### config.mk
export PLATFORM = ihp-sg13g2
export DESIGN_NAME = psum_ofifo
export DESIGN_NICKNAME = d
export VERILOG_FILES = /design/src/rtl/mac_pkg.sv /design/src/rtl/ofifo_col.sv /design/src/rtl/psum_ofifo.sv
export SDC_FILE = /design/constraint.sdc
export NUM_CORES = 2
export LEC_CHECK = 0
export BUFFER_PORTS_ARGS = -buffer_cell sg13g2_buf_2
export CAP_MARGIN = 5
export CORE_MARGIN = 20
export CORE_UTILIZATION = 38
export CTS_CLUSTER_DIAMETER = 60
export DETAILED_ROUTE_END_ITERATION = 8
export PLACE_DENSITY = 0.66
export SYNTH_ARGS = -nofsm -noshare
export SYNTH_HDL_FRONTEND = slang
export SYNTH_SLANG_ARGS = --single-unit
export TNS_END_PERCENT = 5
### constraint.sdc
create_clock -name clk -period 4.4 [get_ports clk]
set_input_delay 0.22 -clock clk [delete_from_list [all_inputs] [get_ports clk]]
set_output_delay 0.22 -clock clk [all_outputs]
set_load 0.02 [all_outputs]
### src/rtl/mac_pkg.sv
// Shared MAC-array package: psum widths, column count and the packed-slice index helper.
// Used by the MAC column array and by the psum output collector.
package mac_pkg;

    localparam int BW      = 8;
    localparam int BW_PSUM = 2*BW + 6;
    localparam int COL     = 8;

    // LSB position of column c inside a packed row of w-bit psums.
    function automatic int psum_lsb(input int c, input int w);
        return c * w;
    endfunction

endpackage

### src/rtl/ofifo_col.sv
// Single-column circular psum queue: storage, write/read pointers and occupancy count.
// The parent only asserts pop when every column is non-empty, so pop never underflows.
module ofifo_col
    import mac_pkg::*;
#(
    parameter int bw_psum = BW_PSUM,
    parameter int depth   = 16
) (
    input  logic               clk,
    input  logic               reset,
    input  logic               push,
    input  logic               pop,
    input  logic [bw_psum-1:0] din,
    output logic [bw_psum-1:0] dout,
    output logic               full,
    output logic               empty,
    output logic               drop
);

    localparam int aw = $clog2(depth);
    localparam int cw = $clog2(depth + 1);

    logic [bw_psum-1:0] mem [depth];
    logic [aw-1:0]      wptr;
    logic [aw-1:0]      rptr;
    logic [cw-1:0]      count;
    logic               do_push;

    assign full    = (count == cw'(depth));
    assign empty   = (count == '0);
    // A full column still takes the write when the same edge frees a slot.
    assign do_push = push && (!full || pop);
    assign drop    = push && full && !pop;

    always_ff @(posedge clk or negedge reset) begin
        if (!reset) begin
            wptr  <= '0;
            rptr  <= '0;
            count <= '0;
        end else begin
            if (do_push)
                wptr <= wptr + aw'(1);
            if (pop)
                rptr <= rptr + aw'(1);
            if (do_push && !pop)
                count <= count + cw'(1);
            else if (!do_push && pop)
                count <= count - cw'(1);
        end
    end

    always_ff @(posedge clk) begin
        if (do_push)
            mem[wptr] <= din;
    end

    assign dout = mem[rptr];

endmodule

### src/rtl/psum_ofifo.sv
// Psum output collector: per-column queues re-align skewed MAC column writes into full rows.
// Optional build macro OFIFO_RELU_EN zeroes negative psums on the read path only.
module psum_ofifo
    import mac_pkg::*;
#(
    parameter int col     = COL,
    parameter int bw_psum = BW_PSUM,
    parameter int depth   = 16
) (
    input  logic                   clk,
    input  logic                   reset,
    input  logic [col-1:0]         wr,
    input  logic [col*bw_psum-1:0] in,
    input  logic                   rd,
    output logic                   o_valid,
    output logic [col*bw_psum-1:0] out,
    output logic                   o_full,
    output logic                   o_ready,
    output logic                   o_ovf
);

    logic [col-1:0]         full_c;
    logic [col-1:0]         empty_c;
    logic [col-1:0]         drop_c;
    logic [col*bw_psum-1:0] head;
    logic                   pop;
    logic                   ovf_q;

    assign o_valid = ~|empty_c;
    assign o_full  = |full_c;
    assign o_ready = ~o_full;
    assign pop     = rd & o_valid;
    assign o_ovf   = ovf_q;

    for (genvar c = 0; c < col; c++) begin : g_col
        ofifo_col #(
            .bw_psum (bw_psum),
            .depth   (depth)
        ) u_col (
            .clk   (clk),
            .reset (reset),
            .push  (wr[c]),
            .pop   (pop),
            .din   (in[psum_lsb(c, bw_psum) +: bw_psum]),
            .dout  (head[psum_lsb(c, bw_psum) +: bw_psum]),
            .full  (full_c[c]),
            .empty (empty_c[c]),
            .drop  (drop_c[c])
        );
    end

    always_ff @(posedge clk or negedge reset) begin
        if (!reset)
            ovf_q <= 1'b0;
        else if (|drop_c)
            ovf_q <= 1'b1;
    end

    always_comb begin
        out = head;
`ifdef OFIFO_RELU_EN
        for (int c = 0; c < col; c++) begin
            if (head[psum_lsb(c, bw_psum) + bw_psum - 1])
                out[psum_lsb(c, bw_psum) +: bw_psum] = '0;
        end
`endif
    end

endmodule

Word-level counts from Yosys, hierarchy flattened
Memories as Yosys holds them, arrays and structs flattened. Index checks and enable logic that the tools add are counted.

Mux-type cells: 32. Reduce and logical (&&, ||, !) cells: 85. Eq/ne operators: 8. Add/subtract/negate cells: 32. Bitwise operators: 2.

Operators by type and width (number): $mux W5 (16); $add A4 B1 Y4 const B (16); $add A5 B1 Y5 const B (8); $eq A5 B5 Y1 const B (8); $logic_and A1 B1 Y1 (40); $logic_not A5 Y1 (8); $sub A5 B1 Y5 const B (8); $reduce_or A8 Y1 (3); $logic_not A1 Y1 (18); $mux W1 (16); $reduce_bool A2 Y1 (8); $logic_or A1 B1 Y1 (8); $and A1 B1 Y1 (1); $not A1 Y1 (1).

Input bits: 187. Register bits after elaboration: 105. Output and inout port bits: 180. RAM bits: 2816. Word-level logic and storage cells: 192. Memories: 8.

Memory list: g_col[0].u_col.mem (words 16, width 22, read ports 1, clocked after memory_dff 0, write ports 1, RTL line ofifo_col.sv:23) `logic [bw_psum-1:0] mem [depth];`; g_col[1].u_col.mem (words 16, width 22, read ports 1, clocked after memory_dff 0, write ports 1, RTL line ofifo_col.sv:23); g_col[2].u_col.mem (words 16, width 22, read ports 1, clocked after memory_dff 0, write ports 1, RTL line ofifo_col.sv:23); g_col[3].u_col.mem (words 16, width 22, read ports 1, clocked after memory_dff 0, write ports 1, RTL line ofifo_col.sv:23); g_col[4].u_col.mem (words 16, width 22, read ports 1, clocked after memory_dff 0, write ports 1, RTL line ofifo_col.sv:23); g_col[5].u_col.mem (words 16, width 22, read ports 1, clocked after memory_dff 0, write ports 1, RTL line ofifo_col.sv:23); +2 memories.

Depth between registers and ports, before layout
Depth in word-level cells: 10. Mapped depth: 13. Mapped depth without buffers: 7.

By module
From an unflattened synthesis, not the netlist that was laid out.

Cells, all modules: 9232. Area, all modules: 249218.5 µm².

Modules (own cells, without submodules): ofifo_col (g_col[1].u_col ...) (instances 5, cells an instance 1169, area each 31168.3 µm²); ofifo_col (g_col[6].u_col) (instances 1, cells an instance 1229, area each 31986.6 µm²); ofifo_col (g_col[0].u_col) (instances 1, cells an instance 1070, area each 30637.9 µm²); ofifo_col (g_col[7].u_col) (instances 1, cells an instance 1075, area each 30541.9 µm²); psum_ofifo (instances 1, cells an instance 13, area each 210.5 µm²).

Worst setup path before layout
No wires, ideal clock.

Path kind: reg2reg. From: register g_col[1].u_col.count[0]. To: memory g_col[0].u_col.mem[10][10] (netlist bit). Clock period less this slack: 1.605 ns. Cell stages (with the launch flop): 14. Buffers on the path: 6. Data required time: 4.278 ns. Path slack: 2.795 ns. Data arrival time: 1.483 ns. Cell sequence: dfrbpq_1 -> buf_16 -> nor4_2 -> a22oi_1 -> nand4_1 -> buf_8 -> inv_16 -> a21oi_2 -> buf_8 -> buf_8 -> nor4_2 -> buf_4 -> buf_16 -> mux2_1.

Cells in the longest elaborated chain, start to end: 8.

RTL lines: from (decl) (RTL line ofifo_col.sv:26) `logic [cw-1:0] count;`; from (signal assigned) (RTL line ofifo_col.sv:46) `count <= count + cw'(1);`; from (signal assigned) (RTL line ofifo_col.sv:48) `count <= count - cw'(1);`; $logic_not A5 Y1 (RTL line ofifo_col.sv:30) `assign empty = (count == '0);`; $reduce_or A8 Y1 (RTL line psum_ofifo.sv:29) `assign o_valid = ~|empty_c;`; $logic_not A1 Y1 (RTL line psum_ofifo.sv:29); $and A1 B1 Y1 (RTL line psum_ofifo.sv:32) `assign pop = rd & o_valid;`; $logic_or A1 B1 Y1 (RTL line ofifo_col.sv:32) `assign do_push = push && (!full || pop);`; $logic_and A1 B1 Y1 (RTL line ofifo_col.sv:32); $mux W1 (RTL line ofifo_col.sv:53) `if (do_push)`; $mux W1 (implied by the code) (RTL line ofifo_col.sv:54) `mem[wptr] <= din;`; to (decl) (RTL line ofifo_col.sv:23).

No other way between the ends.

Final worst setup path
From: register g_col[4].u_col.count[0]. To: memory g_col[6].u_col.mem[8][6] (netlist bit).

Cells in the longest elaborated chain, start to end: 8.

RTL lines (RTL line): from (decl) (ofifo_col.sv:26); from (signal assigned) (ofifo_col.sv:46); from (signal assigned) (ofifo_col.sv:48); $logic_not A5 Y1 (ofifo_col.sv:30); $reduce_or A8 Y1 (psum_ofifo.sv:29); $logic_not A1 Y1 (psum_ofifo.sv:29); $and A1 B1 Y1 (psum_ofifo.sv:32); $logic_or A1 B1 Y1 (ofifo_col.sv:32); $logic_and A1 B1 Y1 (ofifo_col.sv:32); $mux W1 (ofifo_col.sv:53); $mux W1 (implied by the code) (ofifo_col.sv:54); to (decl) (ofifo_col.sv:23).

No other way between the ends.

==> results.py <==
metrics = {
    "global_routing": {
        "overflow": 0,
        "track_usage": 0.0802,
        "grt_pass1_vias": 84324,
        "antenna_found_initial": 19,
        "grt_max_degree": 17,
        "grt_pass1_wl_um": 692000,
    },
    "timing": {
        "slew_viol_final": 0,
        "grt_setup_unrepaired": "no",
        "drv_fanout": 4,
        "fmax_ghz": 0.320,
        "hold_viol_final": 0,
        "final-setup-viol-count": 0,
        "timing.final.crit_share": 0.710,
        "tightest_slew_ps": 1190,
        "tns_ps": 0,
        "period_needed_ps": 3120,
        "finalClockSkew_ps": 16.7,
        "relSlewSlack": 0.527,
    },
    "logic_synthesis": {
        "synth_area_mm2": 0.250,
        "syn_inst": 8276,
        "synth-seq-area-share": 0.573,
        "synth_area_per_cell_um2": 30.2,
        "synth_warnings": 1,
        "synth_flop_cell": "dfrbpq_1",
        "synth_cell_types": 37,
        "ys_seq_elements": 2921,
    },
    "route": {
        "antenna_left": 0,
        "drtIter0Drc": 3048,
        "via_count": 74547,
        "drc": 0,
        "first_pass_iters": 4,
        "routed_via_density": 6.06,
        "wl_per_cell_um": 38.0,
        "wl_um": 467000,
    },
    "run_status": {
        "outcome": "finished with violations",
        "violations": "max-fanout violations",
    },
    "clock_tree": {
        "clk_pin_slew_worst_paths_ps": 20,
        "cts_buffers": 474,
        "cts_tree": "done",
        "h-tree-depth": 6,
        "clk_latency_ps": 520,
        "clk_path_buf_depth": 4,
        "clock_sinks": 2921,
        "cts-root-buf": "buf_16",
    },
    "cells_and_area": {
        "nFillCells": 35154,
        "drive_above_1_share": 0.0862,
        "fin_area_mm2": 0.294,
        "regArea_mm2": 0.143,
        "layout_commonest_cell": "dfrbpq_1",
        "multiInputGateArea_mm2": 0.0909,
        "stdcell_count": 12292,
        "nNetsFinal": 12284,
        "mostFrequentLayoutCells": "dfrbpq_1 (2921), mux2_1 (2820), tiehi (2816)",
        "synthToLayoutAreaGrowth_pct": 17.8,
    },
    "floorplanning": {
        "die_area_mm2": 0.724,
        "dieWidth_um": 851,
        "fp-row-count": 213,
        "start_util": 0.383,
        "taps": 0,
        "ioPinCount": 367,
        "design.core.area_mm2": 0.652,
        "die_y_um": 851,
    },
    "job": {
        "maxCapViolations": 0,
    },
    "placed_design": {
        "place_congestion": 0.507,
        "dp_hpwl_um": 347000,
        "place_area_mm2": 0.266,
        "numPlacedInstances": 11437,
        "portBuffers": 366,
    },
    "critical_path": {
        "cp_data_arrival_time_ps": 3500,
        "critPathLaunchType": "register",
        "crit_type": "register to register",
        "cp_max_fo": 8,
        "required_ps": 4780,
        "end_kind": "register",
    },
    "pwr": {
        "p_leak_nw": 24700,
        "power.total_mw": 117,
        "p_per_area_mw_per_mm2": 398,
        "vdd_drop_max_uv": 6350,
    },
    "worst_hold_path": {
        "hold_class": "primary input to register",
    },
}
==> synth_stat cells, types with 3 or more instances <==
| cell | instances | area, um^2 |
|---|---|---|
| and2_1 | 32 | 290 |
| buf_1 | 629 | 4570 |
| dfrbpq_1 | 2921 | 143000 |
| nor2_1 | 25 | 181 |
| nor3_1 | 24 | 218 |
| and4_1 | 5 | 72.6 |
| or2_1 | 3 | 27.2 |
| nor4_1 | 15 | 163 |
| a21oi_2 | 12 | 174 |
| or3_2 | 6 | 87.1 |
| nand3_1 | 29 | 263 |
| mux4_1 | 880 | 33500 |
| a22oi_1 | 35 | 380 |
| nand2_1 | 60 | 435 |
| buf_16 | 90 | 4080 |
| nor3_2 | 5 | 81.6 |
| nand4_1 | 32 | 348 |
| xnor2_1 | 90 | 1310 |
| buf_2 | 92 | 835 |
| nor2b_1 | 6 | 54.4 |
| buf_8 | 206 | 4860 |
| a21oi_1 | 19 | 172 |
| buf_4 | 81 | 1180 |
| o21ai_1 | 17 | 154 |
| or4_1 | 36 | 523 |
| mux2_1 | 2820 | 51200 |
| inv_1 | 22 | 120 |
| nand2b_1 | 19 | 172 |
| a21o_1 | 3 | 38.1 |
| or3_1 | 10 | 127 |
| nor4_2 | 37 | 806 |
| xor2_1 | 7 | 102 |
| and3_1 | 3 | 38.1 |
==> worst paths after layout <==
| kind | from | endpoint | slack (ps) | cells after the start |
|---|---|---|---|---|
| worst max-delay path | g_col[4].u_col.count[0]$_DFFE_PN0P_ | g_col[6].u_col.mem[8][6]$_DFFE_PP_ | 1280 | 11 |
| worst min-delay path | rd | g_col[3].u_col.count[2]$_DFFE_PN0P_ | 230 | 5 |
| worst max register to register | g_col[4].u_col.count[0]$_DFFE_PN0P_ | g_col[6].u_col.mem[8][6]$_DFFE_PP_ | 1280 | 11 |
| worst min register to register | g_col[2].u_col.wptr[2]$_DFFE_PN0P_ | g_col[2].u_col.wptr[2]$_DFFE_PN0P_ | 300 | 1 |
| max in group asynchronous | reset | g_col[3].u_col.rptr[2]$_DFFE_PN0P_ | 3190 | 5 |
| min in group asynchronous | reset | g_col[6].u_col.count[3]$_DFFE_PN0P_ | 250 | 2 |
==> kinds of logic after synthesis <==
family                    count (synthesis)  synth area share
DFF                                    2921             0.573
xor gates and xnor gates                 97           0.00564
buffers and inverters                  1123            0.0628
and+or+nand+nor                         348            0.0156
muxes                                  3700             0.339
other                                     1         0.0000291
AOI/OAI and AO/OA                        86           0.00368
==> registers in the layout, indices dropped and copies added (netlist names) <==
| register | count |
|---|---|
| g_col.u_col.count | 40 |
| g_col.u_col.mem | 2816 |
| g_col.u_col.rptr | 32 |
| g_col.u_col.wptr | 32 |
| o_ovf | 1 |
==> metrics by stage <==
step,setup slack [ps],utilization,hold WS (ps)
after global placement,1200,0.408,280
final,1280,0.451,225
after floorplan,2790,-,270
after CTS,1130,0.451,6.18
after global routing,856,0.451,22.8
after detailed placement,1170,0.408,291
==> repair_timing <==
item / in CTS / in global routing
gates resized for setup: 0 / 0
hold endpoints to repair: 1849 / 0
hold buffers: 184 / 0
setup buffers: 0 / 0
==> layout make-up <==
| class | count | share of cell area |
|---|---|---|
| Antenna cell | 5 | 0.0000925 |
| Clock buffer | 555 | 0.0837 |
| Clock inverter | 111 | 0.00243 |
| Inverter | 25 | 0.000573 |
| Multi-Input combinational cell | 4231 | 0.309 |
| Sequential cell | 2921 | 0.486 |
| Tie cell | 2816 | 0.0695 |
| Timing Repair Buffer | 1628 | 0.0484 |
==> power breakdown <==
part / internal [mW] / total [mW] / switching [mW]
Clock: 18.0 / 26.7 / 8.70
Sequential: 53.6 / 58.4 / 4.78
Combinational: 19.0 / 32.1 / 13.1
Total: 90.5 / 117 / 26.6
==> layer usage <==
layer | share of wire | vias up | wire [um] | track usage
Metal1 | - | 38888 | - | -
Metal2 | 0.54 | 35094 | 255000 | 0.194
Metal3 | 0.45 | 543 | 209000 | 0.132
Metal4 | 0.0082 | 22 | 3830 | 0.000535
Metal5 | 0.00030 | - | 140 | 0
==> critical path, stage by stage, from the launching register on <==
cell	delay (ps)
dfrbpq_1	260
nor4_2	100
a22oi_1	130
nand4_1	160
buf_1	290
inv_16	60
buf_1	130
a21oi_2	110
buf_1	180
nor3_1	940
buf_4	430
mux2_1	200
(Power assumes the default switching activity.)
